<file path="config.mk">
export PLATFORM = ihp-sg13g2
export DESIGN_NAME = prio_serialiser
export DESIGN_NICKNAME = d
export VERILOG_FILES = /design/src/rtl/prio_pkg.sv /design/src/rtl/prio_pick.sv /design/src/rtl/prio_serialiser.sv
export SDC_FILE = /design/constraint.sdc
export NUM_CORES = 1
export LEC_CHECK = 0
export ABC_AREA = 1
export BUFFER_PORTS_ARGS = -buffer_cell sg13g2_buf_2
export CORE_ASPECT_RATIO = 0.8
export CORE_UTILIZATION = 63
export CTS_BUF_LIST = sg13g2_buf_4
export CTS_CLUSTER_SIZE = 8
export DETAILED_ROUTE_END_ITERATION = 7
export PLACE_DENSITY = 0.81
export SYNTH_ARGS = -nofsm -noshare
export SYNTH_HDL_FRONTEND = slang
export SYNTH_SLANG_ARGS = --single-unit
</file>
<file path="constraint.sdc">
create_clock -name clk -period 2.96 [get_ports clk]
set_input_delay 0.148 -clock clk [delete_from_list [all_inputs] [get_ports clk]]
set_output_delay 0.148 -clock clk [all_outputs]
set_load 0.03 [all_outputs]
</file>
<file path="src/rtl/prio_pkg.sv">
// Shared constants and helpers for the priority serialiser.
// Latency: n/a (declarations only).
// Backpressure: n/a.
package prio_pkg;

  localparam logic MODE_FIXED = 1'b0;
  localparam logic MODE_RR    = 1'b1;

  // Widest request vector the helper below accepts; callers zero-extend.
  localparam int MAX_N = 256;

  // True when exactly one bit of vec is set.
  function automatic logic popcount_is_one(input logic [MAX_N-1:0] vec);
    return (vec != '0) && ((vec & (vec - MAX_N'(1))) == '0);
  endfunction

endpackage

</file>
<file path="src/rtl/prio_pick.sv">
// Combinational picker: index of the highest set bit, optionally searched
// downward from a start position with wrap-around.
// Latency: 0 cycles. Backpressure: none (pure logic).
// Ports: vec (request bits), start (round-robin search start),
//        rr (1 = search from start, 0 = plain highest-set), idx (result).
module prio_pick #(
  parameter int N     = 16,
  parameter int IDX_W = $clog2(N)
) (
  input  logic [N-1:0]     vec,
  input  logic [IDX_W-1:0] start,
  input  logic             rr,
  output logic [IDX_W-1:0] idx
);

  logic [N-1:0] rot;
  int           off;
  int           top;

  // Rotate so that bit 'start' sits at the top; a plain highest-set search
  // on the rotated vector then walks start, start-1, ..., 0, N-1, ..., start+1.
  // In fixed mode the rotation amount is zero.
  always_comb begin
    off = rr ? int'(start) + 1 : 0;
    rot = '0;
    for (int j = 0; j < N; j++) begin
      rot[j] = vec[IDX_W'((j + off) % N)];
    end
    top = 0;
    for (int j = 0; j < N; j++) begin
      if (rot[j]) top = j;
    end
    idx = IDX_W'((top + off) % N);
  end

endmodule

</file>
<file path="src/rtl/prio_serialiser.sv">
// Loads an N-bit request vector and emits the index of each set bit, one per
// accepted beat, in fixed (highest first) or round-robin order.
// Latency: first beat 1 cycle after load; 1 beat/cycle; empty vector = 1 "none" beat.
// Backpressure: out_ready low holds the beat and ptr; in_ready only while idle.
// Ports: clk, rst_n (sync, active low); in_vec/in_mode/in_valid/in_ready load side;
//        out_idx/out_none/out_last/out_valid/out_ready beat side; busy.
module prio_serialiser
  import prio_pkg::*;
#(
  parameter int N     = 16,
  parameter int IDX_W = $clog2(N)
) (
  input  logic             clk,
  input  logic             rst_n,
  input  logic [N-1:0]     in_vec,
  input  logic             in_mode,
  input  logic             in_valid,
  output logic             in_ready,
  output logic [IDX_W-1:0] out_idx,
  output logic             out_none,
  output logic             out_last,
  output logic             out_valid,
  input  logic             out_ready,
  output logic             busy
);

  logic [N-1:0]     pend;
  logic             none_f;
  logic             mode_r;
  logic [IDX_W-1:0] ptr;
  logic [IDX_W-1:0] pick_idx;
  logic             load;
  logic             beat;

  prio_pick #(
    .N     (N),
    .IDX_W (IDX_W)
  ) u_pick (
    .vec   (pend),
    .start (ptr),
    .rr    (mode_r == MODE_RR),
    .idx   (pick_idx)
  );

  assign busy      = (pend != '0) || none_f;
  assign in_ready  = !busy;
  assign out_valid = busy;
  assign out_none  = none_f;
  // Force index 0 for the none beat and while idle so the bus is quiet.
  assign out_idx   = (none_f || !busy) ? '0 : pick_idx;
  assign out_last  = none_f || popcount_is_one(MAX_N'(pend));

  // Loads only happen while idle and beats only while busy, so the two are
  // mutually exclusive.
  assign load = in_valid && in_ready;
  assign beat = out_valid && out_ready;

  always_ff @(posedge clk) begin
    if (!rst_n) begin
      pend   <= '0;
      none_f <= 1'b0;
      mode_r <= MODE_FIXED;
      ptr    <= IDX_W'(N - 1);
    end else if (load) begin
      pend   <= in_vec;
      mode_r <= in_mode;
      none_f <= (in_vec == '0);
    end else if (beat) begin
      if (none_f) begin
        none_f <= 1'b0;
      end else begin
        pend[pick_idx] <= 1'b0;
      end
      // Next search starts just below the granted index, wrapping 0 -> N-1.
      if (mode_r == MODE_RR) begin
        ptr <= (out_idx == '0) ? IDX_W'(N - 1) : out_idx - 1'b1;
      end
    end
  end

endmodule

</file>
==> insert_results.sql, run 1 <==
INSERT INTO impl_metrics (metric_group, metric, value, unit) VALUES
('sta', 'drv_fanout', '0', ''),
('synth', 'yosys.area.top_type', 'dfrbpq_1', ''),
('sta', 'slew-limit-headroom', '87.66', '%'),
('floorplanning', 'initial_core_util', '65.32', '%'),
('drt', 'routed_wirelength', '10940', 'um'),
('sta', 'slew_at_the_pin_with_the_worst_max_slew_slack', '0.3094', 'ns'),
('sta', 'finalWorstSetupSlack', '0.1207', 'ns'),
('drt', 'drt-initial-drc-count', '216', ''),
('synth', 'synth.avg_cell_area', '10.76', 'um^2'),
('placed_design', 'finalWeightedCongestion', '0.5038', ''),
('synth', 'synthFlopType', 'dfrbpq_1', ''),
('critical_path', 'regToRegStartpoint', 'mode_r', ''),
('synth', 'syn-instance-count', '445', ''),
('synth', 'synth_cell_type_count', '35', ''),
('sta', 'hold_viol', '0', ''),
('clock_tree', 'numClockSinks', '22', ''),
('clock_tree', 'tritoncts', 'built', ''),
('min_path', 'timing.hold.worst.start', 'in_vec[12]', ''),
('critical_path', 'critical_path_fanout_max', '8', ''),
('drt', 'detailroute.via_count', '3091', ''),
('floorplanning', 'chip_height', '113.0', 'um'),
('finish', 'final_layout_size_suffix_gt1_share', '19.19', '%'),
('critical_path', 'cp-start-kind', 'flop', ''),
('placed_design', 'buffer_ports.inserted', '29', ''),
('global_route', 'wire_length_of_the_first_global_routing_pass', '16800', 'um'),
('min_path', 'holdCritPathClass', 'in -> reg', ''),
('sta', 'timing_max_transition_violations_final', '0', ''),
('synth', 'seq_area_frac_synth', '22.51', '%'),
('sta', 'fin_setup_tns', '0', 'ns'),
('sta', 'final-setup-viol-count', '0', ''),
('run_status', 'outcome', 'complete, no violations', ''),
('global_route', 'grt_pass1_vias', '2853', ''),
('synth', 'ys_top_cells_by_count', 'nand2_1 (148), nand3_1 (41), a21oi_1 (40)', ''),
('sta', 'post-route-period-util', '95.92', '%'),
('floorplanning', 'top_level_i_o_count', '30', ''),
('critical_path', 'crit-reg2reg-capture', 'pend[0]', ''),
('critical_path', 'reg2reg_depth', '27', ''),
('placed_design', 'placedCellCount', '501', ''),
('global_route', 'grt_start_max_net_pins', '9', ''),
('finish', 'area.growth.synth_to_final', '13.53', '%'),
('placed_design', 'pre_cts_worst_setup_slack', '0.09692', 'ns'),
('sta', 'post-route-min-period', '2.839', 'ns'),
('sta', 'rsz_0062_raised_after_global_routing', 'true', ''),
('critical_path', 'timing.reg2reg.setup_slack', '0.16', 'ns'),
('job', 'max-cap-violations', '0', ''),
('clock_tree', 'cts_buffers', '5', ''),
('clock_tree', 'clk_latency', '0.19', 'ns'),
('floorplanning', 'core_region_area', '7330', 'um^2'),
('drt', 'metal4_length', '548', 'um'),
('drt', 'routed_via_density', '5.933', ''),
('clock_tree', 'cts.clk_slew.worst_paths', '0.04', 'ns'),
('clock_tree', 'htree_levels', '2', ''),
('min_path', 'min_to', 'pend[12]', ''),
('critical_path', 'setup.worst_path.class', 'reg -> out', ''),
('floorplanning', 'die_width', '132.5', 'um'),
('synth', 'synth_top_cells_by_area', 'dfrbpq_1 (23%), nand2_1 (22%), nand3_1 (7.8%)', ''),
('global_route', 'grt_util_all_layers', '9.865', '%'),
('global_route', 'grt_antenna_before_repair', '0', ''),
('synth', 'ys_ff_latch', '22', ''),
('placed_design', 'place_hpwl', '9068', 'um'),
('floorplanning', 'design.die.area', '14970', 'um^2'),
('sta', 'finClkSkew', '0.001698', 'ns'),
('clock_tree', 'ctsLongestPathBuffers', '2', ''),
('finish', 'fin_cells', '521', ''),
('floorplanning', 'placementRows', '20', ''),
('drt', 'initial_drt_pass_iterations', '4', ''),
('synth', 'area_share_of_the_largest_cell_type_after_synthesis', '22.51', '%'),
('finish', 'antenna_cells_inserted', '0', ''),
('global_route', 'grt-ovfl-total', '0', ''),
('critical_path', 'worstPathRequired', '2.81', 'ns'),
('drt', 'drc_errors', '0', ''),
('drt', 'drt-metal2-wl', '5323', 'um'),
('synth', 'syn_area', '4788', 'um^2'),
('critical_path', 'setup.worst_path.end_class', 'output port', ''),
('critical_path', 'arrival', '2.69', 'ns'),
('min_path', 'whs_path_depth', '3', ''),
('drt', 'routed_wire_length_per_instance', '21.01', 'um'),
('synth', 'synth_warnings', '1', ''),
('drt', 'drtAntennaViolNets', '0', ''),
('clock_tree', 'cts_root_buf', 'buf_4', ''),
('finish', 'layout_net_count', '542', ''),
('floorplanning', 'num_tapcells', '0', ''),
('drt', 'metal3_length', '5056', 'um'),
('synth', 'synth.most_common_cell', 'nand2_1', ''),
('sta', 'achievable-frequency', '0.3522', 'GHz');
==> sequential cells by signal, summed over array words and instances (netlist names) <==
register / count
pend: 16
ptr: 4
mode_r: 1
out_none: 1
==> how the worst max path moves through the flow <==
stage | start | to | slack (ns) | cells after the start
2_1_floorplan | mode_r | ptr[2] | 0.53 | 27
3_3_place_gp | mode_r | pend[0] | 0.20 | 34
3_5_place_dp | mode_r | pend[0] | 0.1 | 34
4_1_cts | mode_r | out_idx[3] | 0.05 | 33
5_1_grt | mode_r | pend[0] | -0.06 | 26
6_report | mode_r | out_idx[3] | 0.12 | 24
==> cell type report <==
cell class | instances | area, um^2
Timing Repair Buffer | 63 | 600.6
Multi-Input combinational cell | 364 | 3235
Sequential cell | 22 | 1083
Fill cell | 394 | 1894
Tie cell | 22 | 159.7
Clock inverter | 2 | 10.89
Clock buffer | 5 | 72.58
Inverter | 43 | 274.0
==> per-layer routing <==
layer   up-vias  part of all wire (%)  global-route usage, %
Metal3      130                    46                  16.61
Metal5        -                  0.14                      0
Metal2     1370                    49                  23.57
Metal1     1588                     -                      -
Metal4        3                   5.0                 0.2282
==> critical path: stages, from the launching register on <==
cell	delay, ns
dfrbpq_2	0.27
inv_8	0.05
nor2_2	0.11
buf_8	0.11
buf_8	0.07
nand2_1	0.05
o21ai_1	0.08
nand2_1	0.10
nand2_2	0.05
mux2_2	0.12
nand2b_1	0.07
nor2b_2	0.14
and2_2	0.14
nand2_2	0.05
a21oi_2	0.06
nor2_1	0.05
o21ai_1	0.16
xnor2_1	0.15
nand3_1	0.19
nand2_2	0.06
nand2_2	0.10
nand3_1	0.07
nand2_2	0.09
nor2_2	0.08
buf_8	0.09
==> repair_timing <==
item / CTS / global route
endpoints found under the setup margin: 0 / 23
resized for setup: 0 / 36
setup buffers: 0 / 13
hold buffers: 0 / 0
==> cells in the final DEF (no fill, tap or decap), types with 3 or more instances in the layout <==
cell / netlist / layout
buf_1: 4 / 22
nand4_1: 5 / 5
nand2_2: 17 / 26
inv_1: 36 / 37
nand2b_1: 8 / 8
inv_2: 5 / 5
buf_2: 2 / 35
buf_8: 5 / 4
nor3_1: 4 / 4
xnor2_1: 4 / 4
and2_1: 4 / 4
a21oi_2: 2 / 4
dfrbpq_1: 22 / 19
buf_4: 3 / 7
mux2_1: 5 / 5
a21oi_1: 40 / 38
xor2_1: 3 / 3
dfrbpq_2: 0 / 3
nor2_2: 6 / 9
o21ai_1: 37 / 37
tiehi: 1 / 22
nand3_1: 41 / 41
nor4_1: 4 / 4
nand2_1: 148 / 139
nor2_1: 25 / 22
==> through the flow <==
step | area [um^2] | utilization [%] | hold WS, ns
after floorplan | 4941 | - | 0.2351
after global placement | 5108 | 69.68 | 0.2988
after detailed placement | 5108 | 69.68 | 0.3069
after CTS | 5191 | 70.82 | 0.1370
after global routing | 5436 | 74.16 | 0.1332
final | 5436 | 74.16 | 0.1431
==> cell families (layout without fill, tap and decap cells) <==
| group | after synthesis | after routing | share of synthesized area (%) |
|---|---|---|---|
| other cells | 1 | 22 | 0.1516 |
| mux | 6 | 6 | 2.311 |
| xor+xnor | 7 | 7 | 2.122 |
| buf+inv | 58 | 113 | 10.91 |
| simple gates | 269 | 269 | 45.93 |
| compound gates | 82 | 82 | 16.07 |
| flops | 22 | 22 | 22.51 |
Power of run 1 is left out: the tool's default activity adds up to more than one toggle a clock period on the data nets, which glitch-free logic cannot reach.
==> run 2: changes to the inputs <==
--- a/config.mk
+++ b/config.mk
@@ -5,10 +5,10 @@
 export SDC_FILE = /design/constraint.sdc
 export NUM_CORES = 1
 export LEC_CHECK = 0
-export ABC_AREA = 1
+export ABC_AREA = 0
 export BUFFER_PORTS_ARGS = -buffer_cell sg13g2_buf_2
 export CORE_ASPECT_RATIO = 0.8
-export CORE_UTILIZATION = 63
+export CORE_UTILIZATION = 64
 export CTS_BUF_LIST = sg13g2_buf_4
 export CTS_CLUSTER_SIZE = 8
 export DETAILED_ROUTE_END_ITERATION = 7
==> constraint.sdc (replaced) <==
create_clock -name clk -period 2.96 [get_ports clk]
set_input_delay 0.148 -clock clk [delete_from_list [all_inputs] [get_ports clk]]
set_output_delay 0.148 -clock clk [all_outputs]
set_load 0.05 [all_outputs]
==> insert_results.sql, run 2 <==
INSERT INTO impl_metrics (metric_group, metric, value, unit) VALUES
('clock_tree', 'hold_buffers', '0', ''),
('finish', 'final_layout_size_suffix_gt1_share', '13.31', '%'),
('global_route', 'grt-ovfl-total', '0', ''),
('floorplanning', 'die_width', '144.2', 'um'),
('clock_tree', 'cts.clk_slew.worst_paths', '0.05', 'ns'),
('clock_tree', 'numClockSinks', '22', ''),
('min_path', 'holdCritPathClass', 'in -> reg', ''),
('clock_tree', 'ctsLongestPathBuffers', '2', ''),
('drt', 'detailroute.via_count', '3425', ''),
('pwr', 'p_leak', '193.6', 'nW'),
('global_route', 'wire_length_of_the_first_global_routing_pass', '21190', 'um'),
('floorplanning', 'core_region_area', '9021', 'um^2'),
('drt', 'routed_wire_length_per_instance', '27.34', 'um'),
('floorplanning', 'chip_height', '122.3', 'um'),
('finish', 'largest_reg_flops', '16', ''),
('finish', 'registers.top_by_ff_count', 'pend', ''),
('floorplanning', 'top_level_i_o_count', '30', ''),
('floorplanning', 'design.die.area', '17640', 'um^2'),
('critical_path', 'timing.reg2reg.setup_slack', '0.11', 'ns'),
('floorplanning', 'num_tapcells', '0', ''),
('synth', 'synth_warnings', '1', ''),
('pwr', 'irDropWorstVdd', '9.868', 'mV'),
('placed_design', 'buffer_ports.inserted', '29', ''),
('placed_design', 'placedCellCount', '477', ''),
('critical_path', 'critical_path_fanout_max', '8', ''),
('synth', 'yosys.area.top_type', 'dfrbpq_1', ''),
('placed_design', 'finalWeightedCongestion', '0.5366', ''),
('clock_tree', 'htree_levels', '2', ''),
('synth', 'ys_ff_latch', '22', ''),
('drt', 'metal3_length', '6011', 'um'),
('synth', 'seq_area_frac_synth', '17.66', '%'),
('sta', 'slew-limit-headroom', '87.28', '%'),
('global_route', 'grt_pass1_vias', '3314', ''),
('drt', 'drc_errors', '0', ''),
('pwr', 'power_density', '346.7', 'nW/um^2'),
('sta', 'whs', '0.1296', 'ns'),
('drt', 'drt-metal2-wl', '6772', 'um'),
('placed_design', 'place_hpwl', '11160', 'um'),
('floorplanning', 'placementRows', '22', ''),
('synth', 'area_share_of_the_largest_cell_type_after_synthesis', '17.66', '%'),
('drt', 'initial_drt_pass_iterations', '4', ''),
('drt', 'drtAntennaViolNets', '0', ''),
('global_route', 'grt_antenna_before_repair', '0', ''),
('sta', 'timing_max_transition_violations_final', '0', ''),
('finish', 'layout_net_count', '517', ''),
('floorplanning', 'initial_core_util', '67.66', '%'),
('finish', 'antenna_cells_inserted', '0', ''),
('sta', 'post-route-period-util', '96.50', '%'),
('critical_path', 'cp-start-kind', 'flop', ''),
('sta', 'achievable-frequency', '0.3501', 'GHz'),
('sta', 'drv_fanout', '0', ''),
('synth', 'synthFlopType', 'dfrbpq_1', ''),
('sta', 'final-setup-viol-count', '0', ''),
('sta', 'post-route-min-period', '2.856', 'ns'),
('finish', 'final_common_cell', 'mux2_1', ''),
('clock_tree', 'tritoncts', 'built', ''),
('synth', 'syn-instance-count', '431', ''),
('sta', 'hold_viol', '0', ''),
('clock_tree', 'clk_latency', '0.19', 'ns'),
('synth', 'synth_top_cells_by_area', 'dfrbpq_1 (18%), mux2_1 (15%), mux4_1 (14%)', ''),
('sta', 'slew_at_the_pin_with_the_worst_max_slew_slack', '0.3189', 'ns'),
('synth', 'ys_top_cells_by_count', 'mux2_1 (51), nand2_1 (44), o21ai_1 (36)', ''),
('clock_tree', 'cts_buffers', '5', ''),
('pwr', 'total_power', '2.263', 'mW'),
('global_route', 'grt_start_max_net_pins', '9', ''),
('drt', 'drt-initial-drc-count', '250', ''),
('finish', 'fin_cells', '496', ''),
('critical_path', 'worstPathRequired', '2.81', 'ns'),
('sta', 'rsz_0062_raised_after_global_routing', 'true', ''),
('synth', 'synth.most_common_cell', 'mux2_1', ''),
('drt', 'routed_via_density', '6.905', ''),
('run_status', 'outcome', 'complete, no violations', ''),
('synth', 'synth_cell_type_count', '39', ''),
('finish', 'area.growth.synth_to_final', '6.956', '%'),
('critical_path', 'setup.worst_path.class', 'reg -> out', ''),
('clock_tree', 'cts_root_buf', 'buf_4', ''),
('drt', 'metal4_length', '750', 'um'),
('global_route', 'grt_util_all_layers', '10.44', '%'),
('synth', 'syn_area', '6104', 'um^2'),
('drt', 'routed_wirelength', '13560', 'um'),
('synth', 'synth.avg_cell_area', '14.16', 'um^2'),
('job', 'max-cap-violations', '0', ''),
('critical_path', 'setup.worst_path.end_class', 'output port', ''),
('sta', 'finClkSkew', '0.002493', 'ns'),
('finish', 'most_used_cells_in_the_layout_excluding_fill_and_tap_cells', 'mux2_1 (49), nand2_1 (43), buf_2 (40), o21ai_1 (36), buf_1 (35)', ''),
('finish', 'largestRegisters', 'pend (16), ptr (4)', ''),
('critical_path', 'arrival', '2.71', 'ns'),
('sta', 'fin_setup_tns', '0', 'ns');
[run 2: changes by cell type in the layout (fill, tap and decap cells not counted), moves of 7 or more]
cell,previous run,this run
a21o_1,1,10
nand2_1,139,43
a22oi_1,0,7
nand2_2,26,1
mux2_1,5,49
nand3_1,41,10
buf_1,22,35
mux4_1,0,22
inv_1,37,30
nor2_2,9,2
or2_1,1,9
and2_1,4,15
[run 2: worst paths after layout]
check          endpoint      start  cells past startpoint
max          out_idx[2]     ptr[0]                     16
min             pend[4]  in_vec[4]                      3
max reg2reg     pend[0]     ptr[0]                     17
min reg2reg      mode_r     mode_r                      2
[run 2: worst max-delay path, cell delays in order (launching register included)]
cell	delay, ns
dfrbpq_1	0.21
nand2b_2	0.15
buf_8	0.11
buf_2	0.13
mux2_1	0.24
mux4_1	0.21
mux2_1	0.15
or2_1	0.14
nor4_2	0.13
o21ai_1	0.18
and2_1	0.13
a221oi_1	0.19
buf_1	0.13
buf_1	0.07
xnor2_1	0.11
nor2_1	0.08
buf_2	0.16
[run 2: cells by family after synthesis]
family	Yosys count	synth area share, %
muxes	76	29.88
other	1	0.1189
and+or+nand+nor	162	24.23
DFF	22	17.66
buffers and inverters	68	10.73
xor gates and xnor gates	10	2.378
AOI/OAI and AO/OA	92	15.01
[run 2: metal layers]
metal	GRT usage, %	vias up	part of all wire (%)
Metal3	15.97	162	44
Metal1	-	1677	-
Metal5	0	-	0.21
Metal4	0.1389	7	5.5
Metal2	27.53	1579	50
[run 2: final cells by class]
| cell class | count | area [um^2] |
|---|---|---|
| Clock buffer | 5 | 72.58 |
| Clock inverter | 2 | 10.89 |
| Fill cell | 425 | 2493 |
| Inverter | 28 | 152.4 |
| Multi-Input combinational cell | 340 | 4389 |
| Sequential cell | 22 | 1080 |
| Tie cell | 22 | 159.7 |
| Timing Repair Buffer | 77 | 664.1 |
[run 2: what timing repair did]
action	CTS	global route
pin swaps	1	5
endpoints found under the setup margin	1	21
setup buffers	2	10
resized for setup	0	9
[run 2: power breakdown]
group | internal (mW) | total (mW) | switching (mW)
Combinational | 0.611 | 1.60 | 0.992
Clock | 0.0644 | 0.135 | 0.0701
Sequential | 0.466 | 0.524 | 0.0580
Total | 1.14 | 2.26 | 1.12
[run 2: per-stage QoR]
stage	instance area (um^2)	worst slack, ns	utilization, %
after floorplan	6256	0.1803	-
after global placement	6305	0.1647	69.89
after detailed placement	6305	0.08309	69.89
after CTS	6405	0.05391	71.00
after global routing	6528	-0.02260	72.37
final	6528	0.1037	72.37
No activity file was read; power rests on OpenSTA's default activity.
==> run 3: changes to the inputs <==
--- a/config.mk
+++ b/config.mk
@@ -8,11 +8,11 @@
 export ABC_AREA = 0
 export BUFFER_PORTS_ARGS = -buffer_cell sg13g2_buf_2
 export CORE_ASPECT_RATIO = 0.8
-export CORE_UTILIZATION = 64
+export CORE_UTILIZATION = 30
 export CTS_BUF_LIST = sg13g2_buf_4
 export CTS_CLUSTER_SIZE = 8
 export DETAILED_ROUTE_END_ITERATION = 7
-export PLACE_DENSITY = 0.81
+export PLACE_DENSITY = 0.42
 export SYNTH_ARGS = -nofsm -noshare
 export SYNTH_HDL_FRONTEND = slang
 export SYNTH_SLANG_ARGS = --single-unit
==> insert_results.sql, run 3 (synthesis results as in run 2) <==
INSERT INTO impl_metrics (metric_group, metric, value, unit) VALUES
('global_route', 'grt_util_all_layers', '6.662', '%'),
('placed_design', 'finalWeightedCongestion', '0.4931', ''),
('critical_path', 'worstPathRequired', '2.81', 'ns'),
('critical_path', 'arrival', '2.60', 'ns'),
('pwr', 'power_density', '348.7', 'nW/um^2'),
('clock_tree', 'ctsLongestPathBuffers', '2', ''),
('critical_path', 'crit-reg2reg-capture', 'ptr[3]', ''),
('drt', 'routed_via_density', '6.531', ''),
('pwr', 'p_leak', '845.6', 'nW'),
('floorplanning', 'chip_height', '162.6', 'um'),
('finish', 'finish.utilization', '33.49', '%'),
('sta', 'drv_fanout', '0', ''),
('clock_tree', 'clk_latency', '0.19', 'ns'),
('drt', 'initial_drt_pass_iterations', '4', ''),
('sta', 'slew_at_the_pin_with_the_worst_max_slew_slack', '0.3200', 'ns'),
('finish', 'antenna_cells_inserted', '0', ''),
('clock_tree', 'cts_root_buf', 'buf_4', ''),
('drt', 'routed_wire_length_per_instance', '31.28', 'um'),
('clock_tree', 'numClockSinks', '22', ''),
('drt', 'routed_wirelength', '15800', 'um'),
('floorplanning', 'initial_core_util', '30.80', '%'),
('clock_tree', 'cts.clk_slew.worst_paths', '0.04', 'ns'),
('finish', 'final_layout_size_suffix_gt1_share', '14.06', '%'),
('critical_path', 'timing.reg2reg.setup_slack', '0.24', 'ns'),
('job', 'max-cap-violations', '0', ''),
('min_path', 'holdCritPathClass', 'in -> reg', ''),
('finish', 'area.growth.synth_to_final', '8.740', '%'),
('critical_path', 'cp-startpoint', 'ptr[0]', ''),
('sta', 'timing_max_transition_violations_final', '0', ''),
('pwr', 'irDropWorstVdd', '3.129', 'mV'),
('clock_tree', 'htree_levels', '2', ''),
('global_route', 'grt_start_max_net_pins', '9', ''),
('run_status', 'outcome', 'complete, no violations', ''),
('global_route', 'grt-ovfl-total', '0', ''),
('drt', 'drc_errors', '0', ''),
('finish', 'final_common_cell', 'mux2_1', ''),
('critical_path', 'cp-start-kind', 'flop', ''),
('floorplanning', 'num_tapcells', '0', ''),
('sta', 'post-route-min-period', '2.751', 'ns'),
('finish', 'most_used_cells_in_the_layout_excluding_fill_and_tap_cells', 'mux2_1 (48), nand2_1 (42), buf_1 (41), buf_2 (38), o21ai_1 (36)', ''),
('global_route', 'wire_length_of_the_first_global_routing_pass', '24120', 'um'),
('finish', 'largestRegisters', 'pend (16), ptr (4)', ''),
('clock_tree', 'tritoncts', 'built', ''),
('critical_path', 'regToRegStartpoint', 'mode_r', ''),
('sta', 'finClkSkew', '0.001331', 'ns'),
('floorplanning', 'core_region_area', '19820', 'um^2'),
('global_route', 'grt_pass1_vias', '3510', ''),
('sta', 'fin_setup_tns', '0', 'ns'),
('drt', 'drt-initial-drc-count', '119', ''),
('min_path', 'whs_path_depth', '3', ''),
('critical_path', 'critical_path_fanout_max', '8', ''),
('critical_path', 'reg2reg_depth', '17', ''),
('clock_tree', 'hold_buffers', '0', ''),
('finish', 'registers.top_by_ff_count', 'pend', ''),
('critical_path', 'cpMaxStageDelayCell', 'mux2_1', ''),
('finish', 'largest_reg_flops', '16', ''),
('min_path', 'min_to', 'pend[0]', ''),
('floorplanning', 'die_width', '194.5', 'um'),
('floorplanning', 'placementRows', '33', ''),
('sta', 'achievable-frequency', '0.3635', 'GHz'),
('finish', 'fin_cells', '505', ''),
('placed_design', 'buffer_ports.inserted', '29', ''),
('critical_path', 'max_stage_delay', '0.24', 'ns'),
('drt', 'drtAntennaViolNets', '0', ''),
('placed_design', 'place_hpwl', '13040', 'um'),
('sta', 'post-route-period-util', '92.93', '%'),
('placed_design', 'placedCellCount', '489', ''),
('finish', 'layout_net_count', '526', ''),
('global_route', 'grt_antenna_before_repair', '0', ''),
('sta', 'slew-limit-headroom', '87.24', '%'),
('critical_path', 'setup.worst_path.end_class', 'output port', ''),
('clock_tree', 'cts_buffers', '5', ''),
('floorplanning', 'design.die.area', '31620', 'um^2'),
('min_path', 'timing.hold.worst.start', 'in_vec[0]', ''),
('floorplanning', 'top_level_i_o_count', '30', ''),
('drt', 'detailroute.via_count', '3298', ''),
('sta', 'final-setup-viol-count', '0', ''),
('critical_path', 'setup.worst_path.class', 'reg -> out', ''),
('critical_path', 'timing.critical_path.cells', 'nand2b_2 > buf_4 > mux2_1 > mux4_1 > mux2_2 > nand3b_1 > a221oi_1 > o21ai_1 > a21o_1 > a221oi_1 > buf_2 > a21o_1 > nand2_1 > nor4_2 > buf_8', ''),
('sta', 'hold_viol', '0', '');
run 3: how the worst max path moves through the flow:
stage                       endpoint  slack, ns  depth (start not counted)
after floorplan           out_idx[3]       0.18                         16
after global placement        ptr[3]       0.23                         14
after detailed placement      ptr[3]       0.22                         14
after CTS                 out_idx[3]       0.08                         14
after global routing      out_idx[3]    -0.0006                         15
final                     out_idx[3]       0.21                         15
run 3: critical path, delay by kind of cell (launching register included):
| kind | cells | cell delay [ns] |
|---|---|---|
| AO/OA/AOI/OAI | 5 | 0.69 |
| flip-flops | 1 | 0.18 |
| multiplexers | 3 | 0.63 |
| AND/OR/NAND/NOR | 4 | 0.48 |
| buffers and inverters | 3 | 0.41 |
run 3: per-stage QoR:
stage	hold slack, ns	power, mW	cell area, um^2	setup slack (ns)
after global placement	0.3312	2.126	6407	0.2332
after floorplan	0.2538	1.721	6256	0.1803
after detailed placement	0.3288	2.121	6407	0.2229
final	0.1275	2.315	6637	0.2092
after global routing	0.1112	2.513	6637	-0.0006029
after CTS	0.1169	2.265	6490	0.08018
run 3: report_power, final:
group	internal, mW	switching [mW]
Combinational	0.630	1.02
Clock	0.0644	0.0705
Sequential	0.466	0.0636
Total	1.16	1.15
run 3: final cells by class:
cell class                      count  area, um^2
Fill cell                        1344       13180
Multi-Input combinational cell    340        4391
Sequential cell                    22        1080
Timing Repair Buffer               86       771.1
Tie cell                           22       159.7
Inverter                           28       152.4
Clock buffer                        5       72.58
Clock inverter                      2       10.89
run 3: layer usage:
metal	part of all wire [%]	wire length [um]	vias up	track usage [%]
Metal4	0.31	49	0	0
Metal2	49	7675	1577	15.00
Metal5	0	0	-	0
Metal3	51	8071	25	11.96
Metal1	-	-	1696	-
run 3: what timing repair did:
| action | 4_1_cts | 5_1_grt |
|---|---|---|
| setup endpoints to repair | 0 | 12 |
| setup buffers | 0 | 9 |
| gates resized for setup | 0 | 18 |
| hold endpoints to repair | 0 | 0 |
